File: config.mk
export PLATFORM = asap7
export DESIGN_NAME = pc_sequencer_flat
export DESIGN_NICKNAME = d
export VERILOG_FILES = /design/src/rtl/pc_sequencer_if.sv /design/src/rtl/pc_sequencer.sv /design/src/flat_wrapper.sv
export SDC_FILE = /design/constraint.sdc
export NUM_CORES = 1
export LEC_CHECK = 0
export BUFFER_PORTS_ARGS = -buffer_cell BUFx4_ASAP7_75t_R
export CAP_MARGIN = 30
export CORE_MARGIN = 1
export CORE_UTILIZATION = 45
export CORNER = TC
export CTS_BUF_LIST = BUFx8_ASAP7_75t_R
export CTS_CLUSTER_DIAMETER = 5
export DETAILED_ROUTE_END_ITERATION = 10
export PLACE_DENSITY = 0.66
export SETUP_SLACK_MARGIN = 15.0
export SLEW_MARGIN = 20
export SYNTH_ARGS = -nofsm -noshare
export SYNTH_HDL_FRONTEND = slang
export SYNTH_SLANG_ARGS = --single-unit
File: constraint.sdc
# times in ps, capacitances in fF
create_clock -name clk -period 470 [get_ports clk]
set_clock_uncertainty 15 [all_clocks]
set_input_delay 47 -clock clk [delete_from_list [all_inputs] [get_ports clk]]
set_output_delay 47 -clock clk [all_outputs]
set_load 5 [all_outputs]
File: src/rtl/pc_sequencer_if.sv
// Fetch-control bus between branch/decode logic (master) and the PC sequencer (slave).
interface pc_sequencer_if #(
  parameter int WIDTH = 16
);
  logic             stall;
  logic [2:0]       op;
  logic [WIDTH-1:0] offset;
  logic [WIDTH-1:0] target;
  logic             clr_err;
  logic [WIDTH-1:0] pc;
  logic [WIDTH-1:0] pc_next;
  logic             ras_empty;
  logic             ras_full;
  logic             ras_ovf;
  logic             ras_unf;

  modport master (
    output stall, op, offset, target, clr_err,
    input  pc, pc_next, ras_empty, ras_full, ras_ovf, ras_unf
  );

  modport slave (
    input  stall, op, offset, target, clr_err,
    output pc, pc_next, ras_empty, ras_full, ras_ovf, ras_unf
  );
endinterface

File: src/rtl/pc_sequencer.sv
// Program counter with sequential/branch/jump/call/return and a circular return-address stack.
module pc_sequencer #(
  parameter int          WIDTH      = 16,
  parameter int unsigned RESET_ADDR = 0,
  parameter int unsigned INC        = 1,
  parameter int          RAS_DEPTH  = 4
) (
  input logic            clk,
  input logic            rst,
  pc_sequencer_if.slave  bus
);
  localparam int PW = $clog2(RAS_DEPTH);
  localparam int CW = PW + 1;
  localparam logic [WIDTH-1:0] RST_PC   = WIDTH'(RESET_ADDR);
  localparam logic [WIDTH-1:0] INC_W    = WIDTH'(INC);
  localparam logic [CW-1:0]    FULL_CNT = CW'(RAS_DEPTH);

  localparam logic [2:0] OP_BRANCH = 3'd1;
  localparam logic [2:0] OP_JUMP   = 3'd2;
  localparam logic [2:0] OP_CALL   = 3'd3;
  localparam logic [2:0] OP_RET    = 3'd4;

  logic [WIDTH-1:0] pc_q, pc_d, pc_inc;
  logic [WIDTH-1:0] ras [RAS_DEPTH];
  logic [PW-1:0]    top_q, top_d, top_inc;
  logic [CW-1:0]    cnt_q, cnt_d;
  logic             empty_q, full_q, ovf_q, unf_q;
  logic             do_push, do_pop, set_ovf, set_unf;

  assign pc_inc  = pc_q + INC_W;
  assign top_inc = top_q + 1'b1;

  always_comb begin
    pc_d    = pc_q;
    do_push = 1'b0;
    do_pop  = 1'b0;
    set_ovf = 1'b0;
    set_unf = 1'b0;
    if (!bus.stall) begin
      case (bus.op)
        OP_BRANCH: pc_d = pc_q + bus.offset;
        OP_JUMP:   pc_d = bus.target;
        OP_CALL: begin
          pc_d    = bus.target;
          do_push = 1'b1;
          set_ovf = (cnt_q == FULL_CNT);
        end
        OP_RET: begin
          if (cnt_q != '0) begin
            pc_d   = ras[top_q];
            do_pop = 1'b1;
          end else begin
            pc_d    = pc_inc;
            set_unf = 1'b1;
          end
        end
        default:   pc_d = pc_inc;
      endcase
    end
  end

  // A push while full keeps the count saturated; the slot written is the oldest one.
  always_comb begin
    top_d = top_q;
    cnt_d = cnt_q;
    if (do_push) begin
      top_d = top_inc;
      cnt_d = (cnt_q == FULL_CNT) ? cnt_q : cnt_q + 1'b1;
    end else if (do_pop) begin
      top_d = top_q - 1'b1;
      cnt_d = cnt_q - 1'b1;
    end
  end

  always_ff @(posedge clk or posedge rst) begin
    if (rst) begin
      pc_q    <= RST_PC;
      top_q   <= '0;
      cnt_q   <= '0;
      empty_q <= 1'b1;
      full_q  <= 1'b0;
      ovf_q   <= 1'b0;
      unf_q   <= 1'b0;
    end else begin
      pc_q    <= pc_d;
      top_q   <= top_d;
      cnt_q   <= cnt_d;
      empty_q <= (cnt_d == '0);
      full_q  <= (cnt_d == FULL_CNT);
      ovf_q   <= set_ovf | (ovf_q & ~bus.clr_err);
      unf_q   <= set_unf | (unf_q & ~bus.clr_err);
    end
  end

  always_ff @(posedge clk) begin
    if (do_push) ras[top_inc] <= pc_inc;
  end

  assign bus.pc        = pc_q;
  assign bus.pc_next   = pc_d;
  assign bus.ras_empty = empty_q;
  assign bus.ras_full  = full_q;
  assign bus.ras_ovf   = ovf_q;
  assign bus.ras_unf   = unf_q;
endmodule

File: src/flat_wrapper.sv
// flat-port wrapper written by rule: the top's interface ports become plain ports
module pc_sequencer_flat 
#(
  parameter int          WIDTH      = 16,
  parameter int unsigned RESET_ADDR = 0,
  parameter int unsigned INC        = 1,
  parameter int          RAS_DEPTH  = 4
)
  (clk, rst, bus_stall, bus_op, bus_offset, bus_target, bus_clr_err, bus_pc, bus_pc_next, bus_ras_empty, bus_ras_full, bus_ras_ovf, bus_ras_unf);
  pc_sequencer_if #(.WIDTH(WIDTH)) bus_i ();
  input logic clk;
  input logic rst;
  input wire logic [$bits(bus_i.stall)-1:0] bus_stall;
  input wire logic [$bits(bus_i.op)-1:0] bus_op;
  input wire logic [$bits(bus_i.offset)-1:0] bus_offset;
  input wire logic [$bits(bus_i.target)-1:0] bus_target;
  input wire logic [$bits(bus_i.clr_err)-1:0] bus_clr_err;
  output wire logic [$bits(bus_i.pc)-1:0] bus_pc;
  output wire logic [$bits(bus_i.pc_next)-1:0] bus_pc_next;
  output wire logic [$bits(bus_i.ras_empty)-1:0] bus_ras_empty;
  output wire logic [$bits(bus_i.ras_full)-1:0] bus_ras_full;
  output wire logic [$bits(bus_i.ras_ovf)-1:0] bus_ras_ovf;
  output wire logic [$bits(bus_i.ras_unf)-1:0] bus_ras_unf;
  assign bus_i.stall = bus_stall;
  assign bus_i.op = bus_op;
  assign bus_i.offset = bus_offset;
  assign bus_i.target = bus_target;
  assign bus_i.clr_err = bus_clr_err;
  assign bus_pc = bus_i.pc;
  assign bus_pc_next = bus_i.pc_next;
  assign bus_ras_empty = bus_i.ras_empty;
  assign bus_ras_full = bus_i.ras_full;
  assign bus_ras_ovf = bus_i.ras_ovf;
  assign bus_ras_unf = bus_i.ras_unf;
  pc_sequencer #(.WIDTH(WIDTH), .RESET_ADDR(RESET_ADDR), .INC(INC), .RAS_DEPTH(RAS_DEPTH)) u_core (.clk(clk), .rst(rst), .bus(bus_i));
endmodule
==> metrics.yaml, run 1 <==
yosys.area.top_type: "DFFHQNx1"
swShare_pct: 37.0
clock_power_share_pct: 11.9
grt_max_degree: 52
maxCapViolations: 0
r2r_start: "u_core.bus.pc[0]"
synth_seq_area_share_pct: 34.7
synthToLayoutAreaGrowth_pct: 21.9
diodes: 0
insertion_delay_ps: 56
rows: 49
dieArea_um2: 238
firstDrtPassIters: 4
min_period_over_period_pct: 108
grt_pass1_wl_um: 2930
grt.total_usage_pct: 9.47
core_area_um2: 177
htreeDepth: 3
hold_depth: 3
hold_class: "in2reg"
violations: "setup timing"
vias: 6114
grt_pass1_vias: 5820
crit_required_ps: 408
reg2reg_depth: 13
seqPwrFrac_pct: 33.1
dpl.cell_count: 810
die_w_um: 15.4
clk_pin_slew_worst_paths_ps: 19
synth.cell_area_um2: 81.1
p_int_mw: 0.891
startpoint_type: "flip-flop"
grt-busiest-layer: "M2"
drt-total-wl_um: 1860
io_buffers: 74
hold_viol: 0
whs_endpoint: "u_core.bus.ras_ovf"
mostFrequentLayoutCell: "AO21x1"
cts_made_buffers: 9
clk_path_buf_depth: 2
synth_seq_cells: 89
status: "finished, violations left"
grtUsagem2_pct: 22.1
instances_no_fill: 860
first_iter_violations: 156
yosys.area.top_type_share_pct: 23.0
dieHeight_um: 15.4
setup-violations-final: 9
switching_power_mw: 0.524
critPathMaxFanout: 3
wl_per_cell_um: 2.16
clock-sinks: 89
ios: 75
finalMaxSlewViolations: 0
synth_area_leaders: "DFFHQNx1 (23%), DFFASRHQNx1 (12%), AO21x1 (10%), XNOR2x2 (5.5%), NOR2x1 (4.9%)"
reg2reg_to: "u_core.bus.pc[8]"
leakagePower_nw: 78.5
nFillCells: 941
overflow: 0
powerDensity_nw_per_um2: 14300
ys.flop_type: "DFFHQNx1"
hpwl_um: 1340
viasPerCell: 7.11
gp_congestion: 0.602
final_util_pct: 55.7
hp-start: "bus_clr_err"
rsz0062_at_grt: "true"
fmax_mhz: 1970
tritoncts: "done"
synth.distinct_cells: 35
slowest_stage: "DFFASRHQNx1"
crit_path_end_kind: "output pin"
yosysWarnings: 1
rrSetupSlack_ps: 52
crit_family: "simple AND/OR/NAND/NOR gates"
drive_gt1_share_pct: 42.9
critical_path_class: "reg2out"
hold_buffers: 0
start_util_pct: 45.7
avgSynthCellArea_um2: 0.129
root_buffer: "BUFx8"
multi_input_area_um2: 47.9
cpPeakStageDelay_ps: 71
worstMarginPinSlew_ps: 203
grt_use_m4_pct: 2.14
crit_chain: "BUFx3, OR4x2, OR4x1, OR3x1, XNOR2x1, AO21x2, AO21x1, OA21x2, OA211x2, BUFx6f"
maxSlewHeadroom_pct: 36.6
fin_nets: 797
ant_nets: 0
post-route-drc-count: 0
p_comb_share_pct: 55.1
ff_latch_area_um2: 28.1
final_cell_mix: "AO21x1 (92), DFFHQNx1 (64), BUFx4 (62)"
grtUsagem3_pct: 19.3
crit_buf_inv: 2
async_flop_share_pct: 28.1
ir_drop_mv: 4.60
fin_crit_ps: 509
finalWorstSetupSlack_ps: -38.7
synth_cells: 630
worstPathArrival_ps: 447
-- routing by layer --
metal  wire (µm)  share of wire, %  vias up
M7             0                 0        -
M6             0                 0        0
M5            49               2.6        0
M4           142               7.6       58
M3           911                49      311
M2           755                41     3337
M1             -                 -     2408
-- metrics by stage --
step	instance area [µm²]	setup TNS, ps	worst slack, ps	power (mW)	hold slack [ps]
floorplan	82.1	0	16.8	1.07	43.9
CTS	97.9	-211	-42.5	1.40	5.82
global route	98.8	-328	-51.2	1.46	5.59
finish	98.8	-203	-38.7	1.42	8.69
global placement	91.6	0	6.97	1.19	49.5
detailed placement	91.6	0	1.14	1.20	50.2
-- worst max-delay path by stage --
stage | start | end | slack (ps) | cells past startpoint
final | u_core.bus.pc[0] | bus_pc_next[14] | -39 | 10
after global routing | u_core.bus.pc[0] | bus_pc_next[14] | -51 | 10
after CTS | u_core.bus.pc[0] | bus_pc_next[10] | -42 | 12
after detailed placement | u_core.bus.pc[0] | bus_pc_next[10] | 1 | 12
after global placement | u_core.bus.pc[0] | bus_pc_next[10] | 7 | 12
after floorplan | u_core.bus.pc[0] | bus_pc_next[10] | 17 | 12
-- logic make-up (layout without fill, tap and decap cells) --
kind of cell / after synthesis / count (layout) / share of synthesized area [%]
AO/OA/AOI/OAI: 217 / 217 / 29.1
AND/OR/NAND/NOR: 178 / 178 / 19.7
buffers and inverters: 94 / 202 / 6.51
flip-flops: 89 / 89 / 34.7
XOR/XNOR: 43 / 43 / 8.54
adder cells (fa/ha/maj): 8 / 8 / 1.39
other: 1 / 25 / 0.0540
-- sequential cells by signal, summed over array words and instances (netlist names) --
name,count
u_core.bus.pc,16
u_core.bus.ras_unf,1
u_core.bus.ras_ovf,1
u_core.bus.ras_full,1
u_core.ras,64
u_core.cnt_q,3
u_core.bus.ras_empty,1
u_core.top_q,2
-- cell usage after synthesis (all sizes together) (2+ instances only) --
library cell and count:
AO21 95, DFFHQN 64, INV 59, NOR2 45, AND2 42, BUF 35, XNOR2 30, NAND2 28
OA211 28, DFFASRHQN 25, OA21 25, OR2 25, AO221 23, OAI21 17, AND3 13, XOR2 13
OR4 12, AO22 10, OR3 10, MAJ 7, AO32 6, AOI211 4, AOI21 3, OA22 3
AO222 2
-- what timing repair did --
item                                    CTS  global route
setup buffers                            26             9
resized for setup                        39             4
pin swaps                                27            21
endpoints found under the setup margin   11            12
-- worst reg2reg max path: stages (launching register included) --
cell and delay [ps]:
DFFASRHQNx1 69, INVx2 16, AND2x4 22, FAx1 25, INVx1 14, MAJx2 29
AO221x1 37, AO32x1 35, BUFx3 20, XOR2x2 32, AO221x1 28, OA21x2 26
BUFx3 19, BUFx3 15
-- power by group through the flow --
stage	Combinational, mW	Sequential, mW	Clock [mW]
CTS	0.767	0.468	0.169
global placement	0.714	0.476	0
global route	0.813	0.474	0.177
floorplan	0.600	0.467	0
detailed placement	0.719	0.477	0
finish	0.779	0.468	0.168
-- cell type report --
cell class / instances / share of cell area, %
timing repair buffer: 127 / 13.2
clock buffer: 9 / 1.59
multi-input combinational: 446 / 48.5
inverter: 59 / 2.69
clock inverter: 7 / 1.58
tie: 25 / 1.11
tap: 98 / 2.89
sequential: 89 / 28.5
(Power assumes the default switching activity.)
==> run 2: changes to the inputs <==
--- a/config.mk
+++ b/config.mk
@@ -8,12 +8,12 @@
 export BUFFER_PORTS_ARGS = -buffer_cell BUFx4_ASAP7_75t_R
 export CAP_MARGIN = 30
 export CORE_MARGIN = 1
-export CORE_UTILIZATION = 45
+export CORE_UTILIZATION = 61
 export CORNER = TC
 export CTS_BUF_LIST = BUFx8_ASAP7_75t_R
 export CTS_CLUSTER_DIAMETER = 5
 export DETAILED_ROUTE_END_ITERATION = 10
-export PLACE_DENSITY = 0.66
+export PLACE_DENSITY = 0.84
 export SETUP_SLACK_MARGIN = 15.0
 export SLEW_MARGIN = 20
 export SYNTH_ARGS = -nofsm -noshare
==> run 2 against run 1 <==
Against the previous run:
- the run still ends with setup timing unresolved
- via count up 2.4%
- worst setup slack better by 8.8 ps
- count of clock-buffer cells in the layout did not move
- cell count decreased by 3.6%
- clock power is 4% lower
- utilization grew 18 points
- sequential share of layout area up 0.85 points
- hold slack got worse by 1.3 ps
- flip-flop and latch count did not move
- register-to-register slack improved by 15 ps
- critical endpoint unchanged
- largest cell class unchanged
- largest power group unchanged
==> metrics.yaml, run 2 (synthesized netlist as in run 1, its figures left out) <==
status: "finished, violations left"
violations: "setup timing"
insertion_delay_ps: 57  # about the same
ios: 75  # unchanged
ir_drop_mv: 5.47  # +19%
worstPathArrival_ps: 438  # -9 ps
tritoncts: "done"
htreeDepth: 3  # unchanged
largest_reg_flops: 64  # unchanged
whs_endpoint: "u_core.bus.ras_ovf"
hold_viol: 0  # unchanged
clock-sinks: 89  # unchanged
grt-busiest-layer: "M2"
diodes: 0  # unchanged
clk_path_buf_depth: 2  # unchanged
crit_path_end_kind: "output pin"
critPathMaxFanout: 4  # +1
mostFrequentLayoutCell: "AO21x1"
startpoint: "u_core.bus.pc[0]"
dpl.cell_count: 792  # -2.2%
worstMarginPinSlew_ps: 156  # -46.8 ps
die_w_um: 13.5  # -12%
finalMaxSlewViolations: 0  # unchanged
powerDensity_nw_per_um2: 14400  # +0.56%
grt_use_m4_pct: 2.34  # +0.20 points
fin_crit_ps: 500  # -8.84 ps
post-route-drc-count: 0  # unchanged
core_area_um2: 130  # -27%
grt_max_degree: 55  # +5.8%
firstDrtPassIters: 4  # unchanged
clk_pin_slew_worst_paths_ps: 20  # about the same
crit_required_ps: 408  # about the same
reg2reg_to: "u_core.bus.pc[8]"
reg2reg_depth: 12  # -1
grt.total_usage_pct: 11.8  # +2.3 points
min_period_over_period_pct: 106  # -1.9 points
grt_pass1_vias: 5672  # -2.5%
finalWorstSetupSlack_ps: -29.9  # +8.84 ps
vias: 6258  # +2.4%
drive_gt1_share_pct: 41.2  # -1.7 points
hold_depth: 3  # unchanged
cts_made_buffers: 9  # unchanged
start_util_pct: 62.4  # +17 points
dieHeight_um: 13.5  # -12%
ant_nets: 0  # unchanged
place_ws_ps: 6.11  # +4.97 ps
top_register: "u_core.ras"
grtUsagem2_pct: 28.4  # +6.3 points
io_buffers: 74  # unchanged
hp-start: "bus_clr_err"
gp_congestion: 0.557  # -7.6%
first_iter_violations: 163  # +4.5%
setup-violations-final: 10  # +1
placed_area_um2: 90.8  # -0.83%
instances_no_fill: 829  # -3.6%
final_cell_mix: "AO21x1 (93), BUFx4 (64), DFFHQNx1 (64)"
overflow: 0  # unchanged
wl_per_cell_um: 2.10  # -2.6%
rsz0062_at_grt: "true"
r2r_start: "u_core.bus.pc[0]"
viasPerCell: 7.55  # +6.2%
hold_class: "in2reg"
synthToLayoutAreaGrowth_pct: 18.3
fin_nets: 780  # -2.1%
rows: 42  # -14%
finalInstanceArea_um2: 95.9  # -2.9%
dieArea_um2: 183  # -23%
fmax_mhz: 2000  # +1.8%
startpoint_type: "flip-flop"
drt-total-wl_um: 1740  # -6.1%
maxSlewHeadroom_pct: 51.2  # +15 points
root_buffer: "BUFx8"
grt_pass1_wl_um: 2770  # -5.5%
grtUsagem3_pct: 23.2  # +3.9 points
hpwl_um: 1260  # -5.8%
leakagePower_nw: 75.6  # -3.7%
maxCapViolations: 0  # unchanged
critical_path_class: "reg2out"
rrSetupSlack_ps: 67  # +15 ps
## run 2: cell types whose count changed in the layout (fill, tap and decap cells not counted), moves of 2 or more
cell          previous run  this run
BUFx4f                   0         2
AND2x2                  37        39
CKINVDCx5p33             3         1
BUFx4                   62        64
AND2x4                   5         3
BUFx3                   48        33
INVx4                    2         0
BUFx6f                  15        11
## run 2: routing by layer
metal / vias to the layer above / routed length [µm]
M2: 3342 / 610
M4: 57 / 243
M5: 2 / 59
M7: - / 0
M3: 483 / 831
M1: 2374 / -
M6: 0 / 0
## run 2: repair_timing
item | in CTS | in global routing
endpoints found under the hold margin | 0 | 0
pin swaps | 20 | 10
gates resized for setup | 22 | 2
setup buffers | 14 | 7
hold buffers | 0 | 0
endpoints found under the setup margin | 11 | 13
## run 2: worst max-delay path, stage by stage (launching register included)
cell,delay [ps]
DFFASRHQNx1,71
INVx2,16
AND2x4,21
FAx1,19
INVx1,15
MAJx2,26
AO221x1,32
AND5x1,39
OR2x2,25
AO21x1,23
XNOR2x2,35
OA211x2,35
BUFx6f,22
## run 2: cell type report
type                    count  area, µm²
multi-input cells         446       47.7
fillers                   640       33.9
flip-flops and latches     89       28.1
repair buffers            110       11.3
inverters                  59       2.61
well taps                  84       2.45
clock buffers               9       1.57
tie cells                  25       1.09
clock inverters             7       1.06
## run 2: through the flow
| step | util [%] | hold WS (ps) | total power [mW] | setup TNS [ps] |
|---|---|---|---|---|
| finish | 73.9 | 7.35 | 1.38 | -188 |
| global route | 73.9 | 4.99 | 1.43 | -294 |
| CTS | 73.4 | 6.19 | 1.37 | -218 |
| detailed placement | 70.0 | 48.9 | 1.19 | 0 |
| global placement | 70.0 | 49.0 | 1.18 | 0 |
| floorplan | - | 43.9 | 1.07 | 0 |
## run 2: worst max-delay path by stage
| stage | end | slack, ps | depth (start not counted) |
|---|---|---|---|
| CTS | bus_pc_next[10] | -39 | 12 |
| detailed placement | bus_pc_next[10] | 6 | 12 |
| global route | bus_pc_next[14] | -41 | 12 |
| global placement | bus_pc_next[10] | 9 | 12 |
| finish | bus_pc_next[14] | -30 | 12 |
| floorplan | bus_pc_next[10] | 17 | 12 |
## run 2: power by group
group / internal, mW / switching, mW
clock: 0.0734 / 0.0878
combinational: 0.403 / 0.350
sequential: 0.391 / 0.0758
total: 0.868 / 0.514
==> run 3: changes to the inputs <==
--- a/config.mk
+++ b/config.mk
@@ -7,6 +7,7 @@
 export LEC_CHECK = 0
 export BUFFER_PORTS_ARGS = -buffer_cell BUFx4_ASAP7_75t_R
 export CAP_MARGIN = 30
+export CORE_ASPECT_RATIO = 0.9
 export CORE_MARGIN = 1
 export CORE_UTILIZATION = 61
 export CORNER = TC
==> run 3 against run 2 <==
Against the previous run:
- the flow still finishes with violations (setup timing)
- global-route usage up 0.21 points
- power up 0.60%
- hold slack improved by 0.14 ps
- clock power barely moved
- wire length increased by 2.1%
- worst setup slack lost 12 ps
- cell count is 0.24% lower
==> metrics.yaml, run 3 (synthesized netlist as in run 1, its figures left out) <==
status: "finished, violations left"
violations: "setup timing"
finalInstanceArea_um2: 96.0  # +0.15%
insertion_delay_ps: 57  # about the same
firstDrtPassIters: 5  # +1
fin_crit_ps: 511  # +11.5 ps
crit_path_end_kind: "output pin"
ios: 75  # unchanged
drive_gt1_share_pct: 41.5  # +0.29 points
post-route-drc-count: 0  # unchanged
ant_nets: 0  # unchanged
place_ws_ps: 0.982  # -5.13 ps
fin_nets: 782  # +0.26%
placed_area_um2: 90.9  # about the same
finalWorstSetupSlack_ps: -41.4  # -11.5 ps
dieArea_um2: 183  # about the same
clk_path_buf_depth: 2  # unchanged
startpoint_type: "flip-flop"
hp-start: "bus_clr_err"
top_register: "u_core.ras"
wl_m3_um: 857  # +3.1%
htreeDepth: 3  # unchanged
grt_pass1_vias: 5751  # +1.4%
finalMaxSlewViolations: 0  # unchanged
start_util_pct: 62.0  # -0.39 points
critical_path_class: "reg2out"
io_buffers: 74  # unchanged
hold_class: "in2reg"
viasPerCell: 7.56  # +0.19%
grt_pass1_wl_um: 2800  # +1.0%
mostFrequentLayoutCell: "AO21x1"
dieHeight_um: 12.9  # -4.4%
worstPathArrival_ps: 449  # +12 ps
fin_setup_tns_ps: -196  # -7.86 ps
crit_required_ps: 408  # about the same
overflow: 0  # unchanged
maxSlewHeadroom_pct: 53.7  # +2.6 points
rows: 40  # -4.8%
highest_layer: "M5"
instances_no_fill: 827  # -0.24%
core_area_um2: 131  # +0.63%
final_cell_mix: "AO21x1 (92), DFFHQNx1 (64), BUFx4 (62)"
fmax_mhz: 1960  # -2.3%
maxCapViolations: 0  # unchanged
min_period_over_period_pct: 109  # +2.5 points
startpoint: "u_core.bus.pc[0]"
diodes: 0  # unchanged
largest_reg_flops: 64  # unchanged
hold_buffers: 0  # unchanged
cts_made_buffers: 9  # unchanged
root_buffer: "BUFx8"
wl_per_cell_um: 2.15  # +2.4%
powerDensity_nw_per_um2: 14500  # +0.44%
ir_drop_mv: 5.09  # -6.8%
wl_m2_um: 640  # +4.9%
setup-violations-final: 9  # -1
worstMarginPinSlew_ps: 148  # -8.17 ps
die_w_um: 14.2  # +4.6%
critPathMaxFanout: 3  # -1
first_iter_violations: 256  # +57%
r2r_start: "u_core.bus.pc[0]"
hpwl_um: 1270  # +0.71%
synthToLayoutAreaGrowth_pct: 18.5
dpl.cell_count: 791  # -0.13%
grt_max_degree: 55  # unchanged
leakagePower_nw: 76.0  # +0.49%
dr_wl_m4_um: 235  # -3.3%
gp_congestion: 0.575  # +3.4%
rsz0062_at_grt: "true"
clk_pin_slew_worst_paths_ps: 19  # about the same
vias: 6255  # -0.048%
grt.total_usage_pct: 12.0  # +0.21 points
clock-sinks: 89  # unchanged
hold_viol: 0  # unchanged
tritoncts: "done"
drt-total-wl_um: 1780  # +2.1%
run 3: cell count changes in the layout (fill, tap and decap cells not counted), sizes merged:
cell	previous run	this run
BUF	119	121
run 3: routing by layer:
layer | global-route usage [%] | vias to the layer above
M4 | 3.59 | 59
M1 | - | 2379
M5 | 2.67 | 0
M2 | 28.7 | 3338
M6 | 0 | 0
M7 | 0 | -
M3 | 23.8 | 479
run 3: area by class of cell:
class	instances	area [µm²]
Multi-Input combinational cell	446	47.8
Fill cell	650	34.6
Sequential cell	89	28.1
Timing Repair Buffer	112	11.5
Inverter	59	2.62
Tap cell	80	2.33
Clock buffer	9	1.57
Tie cell	25	1.09
Clock inverter	7	1.04
run 3: final timing paths:
path,slack [ps],endpoint,cells past startpoint
max,-41,bus_pc_next[14],10
min,7,u_core.bus.ras_ovf,3
max reg2reg,70,u_core.bus.pc[12],12
min reg2reg,50,u_core.ras[3][15],2
max in group asynchronous,378,u_core.bus.ras_empty,3
min in group asynchronous,15,u_core.bus.pc[13],3
run 3: per-stage QoR:
step	utilization (%)	hold slack, ps	power, mW
6_report	73.5	7.50	1.39
5_1_grt	73.5	6.02	1.44
4_1_cts	73.0	6.49	1.37
3_5_place_dp	69.6	49.6	1.19
3_3_place_gp	69.6	49.2	1.18
2_1_floorplan	-	43.9	1.07
run 3: power breakdown:
group | internal [mW] | total [mW] | switching [mW]
Sequential | 0.391 | 0.468 | 0.0774
Clock | 0.0737 | 0.162 | 0.0885
Combinational | 0.408 | 0.759 | 0.352
Total | 0.872 | 1.39 | 0.518
run 3: repair_timing:
item / CTS / global route
pin swaps: 29 / 22
gates resized for setup: 30 / 3
setup buffers: 14 / 9
endpoints found under the setup margin: 11 / 13
endpoints found under the hold margin: 0 / 0
run 3: worst max-delay path: stages (launching register included):
cell and delay, ps:
DFFASRHQNx1 68, BUFx3 27, OR4x2 42, OR4x1 48, OR3x1 42, XNOR2x1 28
AO21x2 34, AO21x1 24, OA21x2 18, OA211x2 39, BUFx6f 22
